File: config.mk
export PLATFORM = asap7
export DESIGN_NAME = sm_fx_divider
export DESIGN_NICKNAME = d
export VERILOG_FILES = /design/src/rtl/sm_fx_divider_pkg.sv /design/src/rtl/sm_div_step.sv /design/src/rtl/sm_fx_divider.sv
export SDC_FILE = /design/constraint.sdc
export NUM_CORES = 1
export LEC_CHECK = 0
export ABC_AREA = 1
export ABC_CLOCK_PERIOD_IN_PS = 660
export BUFFER_PORTS_ARGS = -buffer_cell BUFx2_ASAP7_75t_R
export CAP_MARGIN = 20
export CORE_UTILIZATION = 35
export CORNER = TC
export CTS_CLUSTER_DIAMETER = 50
export DETAILED_ROUTE_END_ITERATION = 10
export GPL_TIMING_DRIVEN = 0
export HOLD_SLACK_MARGIN = 5.0
export PLACE_DENSITY_LB_ADDON = 0.05
export SETUP_SLACK_MARGIN = 20.0
export SKIP_CTS_REPAIR_TIMING = 1
export SLEW_MARGIN = 5
export SYNTH_ARGS = -nofsm -noshare
export SYNTH_HDL_FRONTEND = slang
export SYNTH_SLANG_ARGS = --single-unit
File: constraint.sdc
# times in ps, capacitances in fF
create_clock -name clk -period 660 [get_ports clk]
set_input_delay 132 -clock clk [delete_from_list [all_inputs] [get_ports clk]]
set_output_delay 132 -clock clk [all_outputs]
set_load 3 [all_outputs]
File: src/rtl/sm_fx_divider_pkg.sv
// Shared fixed-point definitions for the sign-magnitude divider:
// default word format, magnitude constants and the control-state encoding.
package sm_fx_divider_pkg;

  localparam int FX_W    = 24;
  localparam int FX_FRAC = 14;

  typedef enum logic [1:0] {
    IDLE,
    ITER,
    FIN
  } div_state_t;

  function automatic int fx_iters(input int w, input int frac);
    return w - 1 + frac;
  endfunction

  // +1.0 expressed as a magnitude with 'frac' fractional bits.
  function automatic logic [63:0] fx_one_mag(input int frac);
    return 64'(1) << frac;
  endfunction

  // All-ones magnitude for a 'w'-bit sign-magnitude word.
  function automatic logic [63:0] fx_max_mag(input int w);
    return (64'(1) << (w - 1)) - 64'(1);
  endfunction

endpackage

File: src/rtl/sm_div_step.sv
// One restoring-division step: shift in the next dividend bit, compare
// against the divisor magnitude and conditionally subtract.
module sm_div_step
  import sm_fx_divider_pkg::*;
#(
  parameter int W = FX_W
) (
  input  logic [W-1:0] rem,
  input  logic         din,
  input  logic [W-2:0] divisor,
  output logic [W-1:0] rem_next,
  output logic         qbit
);

  logic [W-1:0] shifted;

  // A set guard bit means the shifted value exceeds any divisor, so the
  // subtraction is taken and the modular W-bit difference is still exact.
  always_comb begin
    shifted  = {rem[W-2:0], din};
    qbit     = rem[W-1] || (shifted >= {1'b0, divisor});
    rem_next = qbit ? (shifted - {1'b0, divisor}) : shifted;
  end

endmodule

File: src/rtl/sm_fx_divider.sv
// Multi-cycle sign-magnitude fixed-point divider Q = R / S (or 1 / S),
// with optional round-half-up and divide-by-zero / overflow saturation.
module sm_fx_divider
  import sm_fx_divider_pkg::*;
#(
  parameter int W     = FX_W,
  parameter int FRAC  = FX_FRAC,
  parameter int ROUND = 0
) (
  input  logic         clk,
  input  logic         rst,
  input  logic         start,
  input  logic [W-1:0] R_in,
  input  logic [W-1:0] S_in,
  input  logic         recip_mode,
  output logic [W-1:0] result,
  output logic         done,
  output logic         busy,
  output logic         dz,
  output logic         ovf
);

  localparam int N  = fx_iters(W, FRAC);
  localparam int CW = $clog2(N + 1);
  localparam logic [W-2:0] ONE    = (W-1)'(fx_one_mag(FRAC));
  localparam logic [W-2:0] MAXMAG = (W-1)'(fx_max_mag(W));

  div_state_t    state, next_state;
  logic          sign_q, rsign_q, dz_sel_q;
  logic [W-2:0]  smag_q;
  logic [N-1:0]  dvd_q, quo_q;
  logic [W-1:0]  rem_q;
  logic [CW-1:0] cnt_q;

  logic [W-1:0]  r_eff;
  logic [W-1:0]  step_rem;
  logic          step_bit;
  logic          round_up;
  logic [N:0]    quo_rnd;
  logic [W-2:0]  fin_mag;
  logic          fin_sign, fin_ovf;

  assign r_eff = recip_mode ? {1'b0, ONE} : R_in;

  sm_div_step #(.W(W)) u_step (
    .rem      (rem_q),
    .din      (dvd_q[N-1]),
    .divisor  (smag_q),
    .rem_next (step_rem),
    .qbit     (step_bit)
  );

  always_comb begin
    next_state = state;
    case (state)
      IDLE: if (start) next_state = (S_in[W-2:0] == '0) ? FIN : ITER;
      ITER: if (cnt_q == CW'(1)) next_state = FIN;
      FIN:  next_state = IDLE;
      default: next_state = IDLE;
    endcase
  end

  // Final quotient shaping; the extra quotient bit catches a rounding carry.
  always_comb begin
    round_up = (ROUND != 0) && ({rem_q, 1'b0} >= {2'b00, smag_q});
    quo_rnd  = {1'b0, quo_q} + (N+1)'(round_up);
    fin_ovf  = 1'b0;
    fin_mag  = quo_rnd[W-2:0];
    fin_sign = sign_q;
    if (dz_sel_q) begin
      fin_mag  = MAXMAG;
      fin_sign = rsign_q;
    end else if (quo_rnd > (N+1)'(MAXMAG)) begin
      fin_mag = MAXMAG;
      fin_ovf = 1'b1;
    end
    if (fin_mag == '0) fin_sign = 1'b0;
  end

  always_ff @(posedge clk) begin
    if (rst) begin
      state    <= IDLE;
      result   <= '0;
      done     <= 1'b0;
      busy     <= 1'b0;
      dz       <= 1'b0;
      ovf      <= 1'b0;
      sign_q   <= 1'b0;
      rsign_q  <= 1'b0;
      dz_sel_q <= 1'b0;
      smag_q   <= '0;
      dvd_q    <= '0;
      quo_q    <= '0;
      rem_q    <= '0;
      cnt_q    <= '0;
    end else begin
      state <= next_state;
      done  <= 1'b0;
      case (state)
        IDLE: begin
          if (start) begin
            sign_q   <= r_eff[W-1] ^ S_in[W-1];
            rsign_q  <= r_eff[W-1];
            smag_q   <= S_in[W-2:0];
            dz_sel_q <= (S_in[W-2:0] == '0);
            dvd_q    <= N'(r_eff[W-2:0]) << FRAC;
            quo_q    <= '0;
            rem_q    <= '0;
            cnt_q    <= CW'(N);
            busy     <= 1'b1;
          end
        end
        ITER: begin
          rem_q <= step_rem;
          quo_q <= {quo_q[N-2:0], step_bit};
          dvd_q <= {dvd_q[N-2:0], 1'b0};
          cnt_q <= cnt_q - CW'(1);
        end
        FIN: begin
          result <= {fin_sign, fin_mag};
          dz     <= dz_sel_q;
          ovf    <= fin_ovf;
          done   <= 1'b1;
          busy   <= 1'b0;
        end
        default: ;
      endcase
    end
  end

endmodule
==> impl_metrics.env, run 1 <==
export IMPL_crit_path_max_fanout=10
export IMPL_power_frac_seq_pct=32.3
export IMPL_layout_drive_gt1_share_pct=30.91
export IMPL_timing_fmax_mhz=2409
export IMPL_synth_area_um2=137.2
export IMPL_synth_comb_area_leader="compound AO/OA/AOI/OAI gates"
export IMPL_cts_root_buf="BUFx4"
export IMPL_finClkSkew_ps=5.787
export IMPL_track_usage_pct=8.767
export IMPL_cts_tree="done"
export IMPL_vdd_drop_max_v=0.001817
export IMPL_critical_path_class="reg -> reg"
export IMPL_synthTopCellsByCount="186 x INVx1, 146 x DFFHQNx1, 93 x NOR2x1"
export IMPL_clk_latency_ps=91
export IMPL_internal_power_uw=572.1
export IMPL_first_global_vias=9222
export IMPL_portBuffers=79
export IMPL_wl_m3_mm=1.616
export IMPL_synthTopCellsByArea="DFFHQNx1 31%, AOI21x1 7.5%, OAI21x1 7.0%"
export IMPL_fillers=2070
export IMPL_p_leak_uw=0.1401
export IMPL_vias=9619
export IMPL_period_share_pct=62.89
export IMPL_floorplan_rows=73
export IMPL_seq_area_frac_synth_pct=31.04
export IMPL_finalCriticalPeriod_ps=415.0
export IMPL_rsz0062_at_grt="false"
export IMPL_busiest_layer="M2"
export IMPL_pwr_share_comb_pct=43.4
export IMPL_wl_m4_um=141
export IMPL_async_flop_share_pct=0
export IMPL_synth_xor_area_share_pct=5.963
export IMPL_cts_clk_slew_worst_paths_ps=16
export IMPL_clock_power_share_pct=24.3
export IMPL_maxCapViolations=0
export IMPL_worstSetupEndpointType="flop"
export IMPL_place_gp_congestion=0.5601
export IMPL_status="complete, no violations"
export IMPL_cts_buffers=17
export IMPL_grt_ovfl_total=0
export IMPL_avgSynthCellArea_um2=0.1216
export IMPL_nets=1279
export IMPL_cts_sinks=146
export IMPL_pin_count=80
export IMPL_yosysUniqueCellTypes=38
export IMPL_relSlewSlack_pct=73.00
export IMPL_yosys_warnings=1
export IMPL_report_final_hold_viol_count=0
export IMPL_finalSetupViolCount=0
export IMPL_via_per_inst=6.960
export IMPL_synth_net_count=1181
export IMPL_drt_first_pass_iters=4
export IMPL_whs_ps=52.06
export IMPL_diodes=0
export IMPL_tns_ps=0
export IMPL_synthAdderAreaFrac_pct=0.1488
export IMPL_synth_simple_area_share_pct=23.03
export IMPL_total_power_uw=946.7
export IMPL_synth_compound_area_share_pct=29.54
export IMPL_synth_ff_type="DFFHQNx1"
export IMPL_yosysTopAreaCell="DFFHQNx1"
export IMPL_wirelength_mm=3.320
export IMPL_ys_ff_latch=146
export IMPL_htree_num_levels=4
export IMPL_initial_core_util_pct=35.21
export IMPL_holdCritPathClass="reg -> reg"
export IMPL_p_per_area_nw_per_um2=6234
export IMPL_worst_pin_slew_ps=86.39
export IMPL_m2_length_mm=1.491
export IMPL_grt_max_degree=17
export IMPL_m2_usage_pct=20.71
export IMPL_dieWidth_um=21.80
export IMPL_grt_pass1_wl_mm=5.110
export IMPL_instances_no_fill=1382
export IMPL_synth_most_common_cell="INVx1"
export IMPL_fp_coreArea_um2=389.5
export IMPL_arrival_ps=489
export IMPL_start_kind="flop"
export IMPL_cts_max_path_buffers=2
export IMPL_dr_first_iter_drc_count=179
export IMPL_stdcell_area_um2=151.9
export IMPL_dp_cells=1353
export IMPL_wire_per_inst_um=2.402
export IMPL_fp_dieH_um=21.80
export IMPL_m4_usage_pct=2.307
export IMPL_dieArea_um2=475.1
export IMPL_synthCells=1128
export IMPL_drc=0
export IMPL_placed_area_um2=147.2
export IMPL_ant_nets=0
export IMPL_dp_hpwl_mm=2.614
export IMPL_use_m3_pct=17.27
export IMPL_p_sw_uw=374.4
export IMPL_p_sw_share_pct=39.55
export IMPL_cp_data_required_time_ps=734
export IMPL_synth_top_area_share_pct=31.04
export IMPL_area_delta_synth_final_pct=10.71
export IMPL_slew_viol_final=0
==> layout by cell type, fill, tap and decap left out, types with 2 or more instances in the layout <==
cell type,synthesis,layout
AND5x1,2,2
AO21x1,14,14
OA211x2,6,6
BUFx6f,3,3
AO32x1,57,57
NAND3x1,3,3
AOI211x1,7,7
OA21x2,71,71
BUFx4f,2,4
AND2x2,50,50
OR2x2,7,7
BUFx12f,3,3
OAI21x1,82,82
AND3x1,33,33
NOR2x2,8,8
AOI22x1,2,2
INVx3,1,4
AOI221x1,15,15
XNOR2x2,17,17
BUFx2,54,136
XOR2x2,34,34
OAI22x1,2,2
NOR2x1,93,93
BUFx3,5,5
NAND2x2,10,10
DFFHQNx1,146,146
NOR3x1,8,8
INVx1,186,186
INVx5,0,2
OR3x1,7,7
BUFx10,0,16
AND4x1,7,7
NAND2x1,91,91
OR4x1,5,5
OR5x1,5,5
AOI21x1,88,88
==> metrics by stage <==
stage | setup slack [ps] | util [%]
final | 245.0 | 38.99
after global routing | 222.5 | 38.99
after CTS | 245.6 | 38.99
after detailed placement | 248.1 | 37.78
after global placement | 248.6 | 37.78
after floorplan | 288.8 | -
==> power by group through the flow <==
| stage | clock [uW] | sequential, uW | combinational [uW] |
|---|---|---|---|
| after detailed placement | 0 | 315 | 414 |
| after floorplan | 0 | 313 | 358 |
| after global routing | 244 | 306 | 435 |
| after CTS | 235 | 306 | 415 |
| after global placement | 0 | 315 | 414 |
| final | 230 | 306 | 410 |
==> worst paths after layout <==
kind                          start                      to  slack, ps  cells past startpoint
max          dvd_q[36]$_SDFFE_PP0P_  rem_q[20]$_SDFFE_PP0P_        245                     13
min                ovf$_SDFFE_PP0P_        ovf$_SDFFE_PP0P_         52                      1
max reg2reg  dvd_q[36]$_SDFFE_PP0P_  rem_q[20]$_SDFFE_PP0P_        245                     13
min reg2reg        ovf$_SDFFE_PP0P_        ovf$_SDFFE_PP0P_         52                      1
==> flip-flops by register name, summed over array words and instances, names as in the netlist, 2 cells and up <==
signal / count
cnt_q: 6
state: 2
rem_q: 24
smag_q: 23
quo_q: 37
dvd_q: 23
result: 24
==> critical path, stage by stage, from the launching register on <==
cell and delay (ps):
DFFHQNx1 64, INVx1 31, NOR2x1 20, FAx1 45, INVx1 37, OAI21x1 31, AOI21x1 27, NOR2x2 20
NOR3x2 22, BUFx12f 26, BUFx12f 23, AOI21x1 16, OAI21x1 16, AOI21x1 13
==> final cells by class <==
cell class / instances / area, um^2 / area share, %
multi-input combinational: 727 / 80.50 / 53.01
sequential: 146 / 42.57 / 28.03
inverter: 188 / 8.267 / 5.444
buffer: 67 / 5.832 / 3.840
timing repair buffer: 79 / 5.759 / 3.792
tap: 146 / 4.257 / 2.803
clock buffer: 22 / 3.820 / 2.515
clock inverter: 7 / 0.8602 / 0.5664
==> routing by layer <==
layer / share of wire, % / up-vias
M5: 2.1 / 0
M1: - / 3933
M7: 0 / -
M2: 45 / 5321
M4: 4.2 / 69
M6: 0 / 0
M3: 49 / 296
==> kinds of logic (layout without fill, tap and decap cells) <==
logic type      count (synthesis)  in the layout
compound gates                344            344
buf+inv                       255            363
flops                         146            146
simple gates                  331            331
xor+xnor                       51             51
fa+ha+maj                       1              1
(Power assumes the default switching activity.)
==> run 2: changes to the inputs <==
--- a/config.mk
+++ b/config.mk
@@ -6,7 +6,7 @@
 export NUM_CORES = 1
 export LEC_CHECK = 0
 export ABC_AREA = 1
-export ABC_CLOCK_PERIOD_IN_PS = 660
+export ABC_CLOCK_PERIOD_IN_PS = 345
 export BUFFER_PORTS_ARGS = -buffer_cell BUFx2_ASAP7_75t_R
 export CAP_MARGIN = 20
 export CORE_UTILIZATION = 35
==> constraint.sdc (replaced) <==
# times in ps, capacitances in fF
create_clock -name clk -period 345 [get_ports clk]
set_input_delay 69 -clock clk [delete_from_list [all_inputs] [get_ports clk]]
set_output_delay 69 -clock clk [all_outputs]
set_load 3 [all_outputs]
==> run 2 against run 1 <==
Against the previous run: critical path depth up 1; via count up 1.1%; power up 100%; sequential power up 91%; sequential share of layout area down 0.68 points; final area up 2.5%; critical endpoint is now rem_q[3]$_SDFFE_PP0P_; the flow now finishes with violations (setup timing); largest cell class unchanged; hold slack worse by 39 ps.
==> impl_metrics.env, run 2 (synthesized netlist as in run 1, its figures left out) <==
export IMPL_fp_dieH_um=21.80
export IMPL_finClkSkew_ps=6.401
export IMPL_vias=9720
export IMPL_timing_fmax_mhz=2734
export IMPL_portBuffers=79
export IMPL_worst_pin_slew_ps=88.17
export IMPL_cts_sinks=146
export IMPL_p_sw_share_pct=38.42
export IMPL_p_leak_uw=0.1458
export IMPL_place_gp_congestion=0.5577
export IMPL_crit_path_max_fanout=4
export IMPL_track_usage_pct=8.589
export IMPL_layout_common_cells="183 x INVx1, 155 x BUFx2, 145 x DFFHQNx1"
export IMPL_rsz0062_at_grt="true"
export IMPL_nets=1317
export IMPL_via_per_inst=6.835
export IMPL_largest_reg_flops=37
export IMPL_ant_nets=0
export IMPL_tns_ps=-367.3
export IMPL_utilization_pct=39.96
export IMPL_dp_hpwl_mm=2.639
export IMPL_finalCriticalPeriod_ps=365.8
export IMPL_dieArea_um2=475.1
export IMPL_period_share_pct=106.0
export IMPL_relSlewSlack_pct=72.45
export IMPL_start_kind="flop"
export IMPL_p_per_area_nw_per_um2=12230
export IMPL_grt_ovfl_total=0
export IMPL_slew_viol_final=0
export IMPL_cts_clk_slew_worst_paths_ps=17
export IMPL_wire_per_inst_um=2.359
export IMPL_setup_ws_ps=-20.79
export IMPL_htree_num_levels=4
export IMPL_drc=0
export IMPL_fp_coreArea_um2=389.5
export IMPL_clk_latency_ps=88
export IMPL_grt_max_degree=17
export IMPL_report_final_hold_viol_count=0
export IMPL_wirelength_mm=3.355
export IMPL_critical_path_class="reg -> reg"
export IMPL_largest_register="quo_q"
export IMPL_top_regs="quo_q: 37 flops, rem_q: 24 flops, result: 24 flops"
export IMPL_finalSetupViolCount=23
export IMPL_cp_data_required_time_ps=423
export IMPL_area_delta_synth_final_pct=13.49
export IMPL_holdCritPathClass="in -> reg"
export IMPL_diodes=0
export IMPL_final_common_cell="INVx1"
export IMPL_floorplan_rows=73
export IMPL_cts_tree="done"
export IMPL_status="finished with violations"
export IMPL_reg2reg_depth=14
export IMPL_grt_pass1_wl_mm=5.058
export IMPL_placed_area_um2=147.3
export IMPL_first_global_vias=9081
export IMPL_vdd_drop_max_v=0.003170
export IMPL_layout_drive_gt1_share_pct=33.62
export IMPL_pwr_share_comb_pct=44.2
export IMPL_pin_count=80
export IMPL_initial_core_util_pct=35.21
export IMPL_stdcell_area_um2=155.7
export IMPL_whs_path_depth=2
export IMPL_maxCapViolations=0
export IMPL_worstSetupEndpointType="flop"
export IMPL_cts_buffers=17
export IMPL_drt_first_pass_iters=4
export IMPL_clock_power_share_pct=25.1
export IMPL_power_frac_seq_pct=30.7
export IMPL_p_sw_uw=731.3
export IMPL_cts_max_path_buffers=2
export IMPL_cts_root_buf="BUFx4"
export IMPL_dieWidth_um=21.80
export IMPL_dr_first_iter_drc_count=134
export IMPL_internal_power_uw=1172
export IMPL_arrival_ps=444
export IMPL_violations="setup timing"
## run 2: changes by cell type in the layout (fill, tap and decap cells not counted), moves of 2 or more
cell | before | now
BUFx2 | 136 | 155
BUFx3 | 5 | 23
BUFx4f | 4 | 6
BUFx6f | 3 | 5
INVx1 | 186 | 183
INVx2 | 1 | 4
INVx3 | 4 | 2
NOR2x1 | 93 | 90
NOR2x2 | 8 | 11
## run 2: area by class of cell
type | count | area [um^2]
fillers | 2069 | 233.9
clock inverters | 5 | 0.5103
well taps | 146 | 4.257
multi-input cells | 727 | 80.67
flip-flops and latches | 146 | 42.59
repair buffers | 117 | 8.938
inverters | 188 | 8.311
plain buffers | 67 | 5.876
clock buffers | 26 | 4.520
## run 2: routing by layer
metal,up-vias,global-route usage (%),wire length [um]
M1,4011,-,-
M7,-,0,0
M4,53,2.405,135
M3,271,17.08,1638
M5,0,1.343,46
M6,0,0,0
M2,5385,20.87,1534
## run 2: power groups by stage
stage | logic (uW) | clock network (uW) | registers (uW)
after global placement | 794 | 0 | 602
after floorplan | 685 | 0 | 598
after CTS | 795 | 484 | 586
after global routing | 885 | 502 | 586
after detailed placement | 793 | 0 | 602
final | 841 | 477 | 585
## run 2: path summary, 6_finish.rpt
kind / from / end / slack, ps
hold / removal: S_in[22] / smag_q[22]$_SDFFE_PP0P_ / 13
setup reg to reg: dvd_q[36]$_SDFFE_PP0P_ / rem_q[3]$_SDFFE_PP0P_ / -21
hold reg to reg: ovf$_SDFFE_PP0P_ / ovf$_SDFFE_PP0P_ / 52
setup / recovery: dvd_q[36]$_SDFFE_PP0P_ / rem_q[3]$_SDFFE_PP0P_ / -21
## run 2: through the flow
step	hold WS [ps]	power, uW	worst slack (ps)	instances
finish	12.81	1904	-20.79	1422
global route	5.498	1974	-36.25	1422
CTS	0.9839	1865	-62.18	1384
detailed placement	51.95	1395	-53.58	1353
global placement	52.16	1396	-55.47	1353
floorplan	50.18	1283	-13.16	1128
## run 2: worst max-delay path, cell delays in order (launching register included)
cell and delay, ps:
DFFHQNx1 58, INVx2 18, NOR2x1 16, FAx1 39, INVx1 30, BUFx3 27, NOR2x2 11, OAI21x1 17
OAI21x1 26, NAND2x2 15, NAND3x2 23, BUFx4f 29, NOR2x1 14, OAI21x1 16, AOI21x1 11
==> run 3: changes to the inputs <==
--- a/config.mk
+++ b/config.mk
@@ -15,7 +15,7 @@
 export DETAILED_ROUTE_END_ITERATION = 10
 export GPL_TIMING_DRIVEN = 0
 export HOLD_SLACK_MARGIN = 5.0
-export PLACE_DENSITY_LB_ADDON = 0.05
+export PLACE_DENSITY_LB_ADDON = 0.15
 export SETUP_SLACK_MARGIN = 20.0
 export SKIP_CTS_REPAIR_TIMING = 1
 export SLEW_MARGIN = 5
==> run 3 against run 2 <==
Against the previous run: the run still ends with setup timing unresolved; global-route usage down 0.32 points; highest routed layer unchanged; setup slack lost 15 ps; die area stayed put; clock power is 6.9% higher.
==> impl_metrics.env, run 3 (synthesized netlist as in run 1, its figures left out) <==
export IMPL_track_usage_pct=8.271
export IMPL_fp_dieH_um=21.80
export IMPL_layout_drive_gt1_share_pct=34.01
export IMPL_status="finished with violations"
export IMPL_first_global_vias=9173
export IMPL_cp_data_required_time_ps=423
export IMPL_report_final_hold_viol_count=0
export IMPL_violations="setup timing"
export IMPL_top_regs="quo_q: 37 flops, rem_q: 24 flops, result: 24 flops"
export IMPL_dp_hpwl_mm=2.479
export IMPL_cts_clk_slew_worst_paths_ps=18
export IMPL_timing_fmax_mhz=2629
export IMPL_dieArea_um2=475.1
export IMPL_rsz0062_at_grt="true"
export IMPL_total_power_uw=1944
export IMPL_final_common_cell="INVx1"
export IMPL_htree_num_levels=4
export IMPL_p_leak_uw=0.1475
export IMPL_wire_per_inst_um=2.242
export IMPL_vdd_drop_max_v=0.004386
export IMPL_floorplan_rows=73
export IMPL_ant_nets=0
export IMPL_vias=9999
export IMPL_grt_ovfl_total=0
export IMPL_nets=1319
export IMPL_cts_tree="done"
export IMPL_grt_pass1_wl_mm=4.912
export IMPL_largest_register="quo_q"
export IMPL_finClkSkew_ps=10.32
export IMPL_diodes=0
export IMPL_start_kind="flop"
export IMPL_drt_first_pass_iters=4
export IMPL_maxCapViolations=0
export IMPL_pin_count=80
export IMPL_clk_latency_ps=92
export IMPL_cts_buffers=17
export IMPL_worst_pin_slew_ps=92.10
export IMPL_setup_ws_ps=-35.42
export IMPL_via_per_inst=7.017
export IMPL_fillers=2032
export IMPL_ff_latch_area_um2=42.57
export IMPL_grt_max_degree=17
export IMPL_crit_path_max_fanout=4
export IMPL_multi_input_area_um2=80.96
export IMPL_finalSetupViolCount=25
export IMPL_critical_path_class="reg -> reg"
export IMPL_holdCritPathClass="in -> reg"
export IMPL_cts_sinks=146
export IMPL_arrival_ps=458
export IMPL_slew_viol_final=0
export IMPL_cts_max_path_buffers=2
export IMPL_layout_common_cells="184 x INVx1, 153 x BUFx2, 146 x DFFHQNx1"
export IMPL_period_share_pct=110.3
export IMPL_worstSetupEndpointType="flop"
export IMPL_area_delta_synth_final_pct=14.65
export IMPL_utilization_pct=40.37
export IMPL_initial_core_util_pct=35.21
export IMPL_finalCriticalPeriod_ps=380.4
export IMPL_cts_root_buf="BUFx4"
export IMPL_wirelength_mm=3.195
export IMPL_dieWidth_um=21.80
export IMPL_place_gp_congestion=0.5546
export IMPL_drc=0
export IMPL_largest_reg_flops=37
export IMPL_dr_first_iter_drc_count=192
export IMPL_relSlewSlack_pct=71.22
export IMPL_portBuffers=79
export IMPL_p_per_area_nw_per_um2=12360
export IMPL_fp_coreArea_um2=389.5
==> run 3: worst paths after layout <==
path                                              from                endpoint  slack, ps  cells after the start
worst max-delay path            dvd_q[36]$_SDFFE_PP0P_   rem_q[6]$_SDFFE_PP0P_        -35                     14
worst min-delay path                          R_in[12]  dvd_q[26]$_SDFFE_PP0P_         13                      3
worst max register to register  dvd_q[36]$_SDFFE_PP0P_   rem_q[6]$_SDFFE_PP0P_        -35                     14
worst min register to register        ovf$_SDFFE_PP0P_        ovf$_SDFFE_PP0P_         53                      1
==> run 3: power by group <==
part	internal, uW	total, uW	switching, uW
sequential	552	584	31.9
combinational	355	850	495
clock	270	510	240
total	1180	1940	767
==> run 3: layout make-up <==
cell class              count  share of cell area [%]
inverters                 188                   5.275
clock buffers              20                   2.596
repair buffers            119                   5.897
clock inverters            12                   1.242
well taps                 146                   2.707
plain buffers              67                   3.727
flip-flops and latches    146                   27.07
multi-input cells         727                   51.48
==> run 3: layer usage <==
layer  vias up  share of wire [%]  global-route usage (%)  wire, um
M4          71                5.4                   1.755       174
M3         386                 47                   15.60      1507
M5           0                2.2                   2.196        71
M2        5527                 45                   20.84      1442
M6           0                  0                       0         0
M7           -                  0                       0         0
M1        4015                  -                       -         -
==> run 3: worst max-delay path: stages (launching register included) <==
cell      delay [ps]
DFFHQNx1          63
INVx2             20
NOR2x1            16
FAx1              40
INVx1             32
BUFx3             28
NOR2x2            11
OAI21x1           17
OAI21x1           26
NAND2x2           14
NAND3x2           28
BUFx6f            29
NOR2x2            11
OAI21x1           14
AOI21x1           11
==> run 3: per-stage QoR <==
stage | instances | hold WS, ps | worst slack, ps | cell area, um^2 | setup TNS (ps)
2_1_floorplan | 1128 | 50.18 | -13.16 | 137.2 | -157.4
3_3_place_gp | 1353 | 52.04 | -48.13 | 147.3 | -943.1
3_5_place_dp | 1353 | 52.54 | -47.95 | 147.3 | -965.5
4_1_cts | 1385 | -0.7108 | -55.89 | 153.3 | -1086
5_1_grt | 1425 | 6.586 | -50.38 | 157.3 | -1132
6_report | 1425 | 12.96 | -35.42 | 157.3 | -749.5
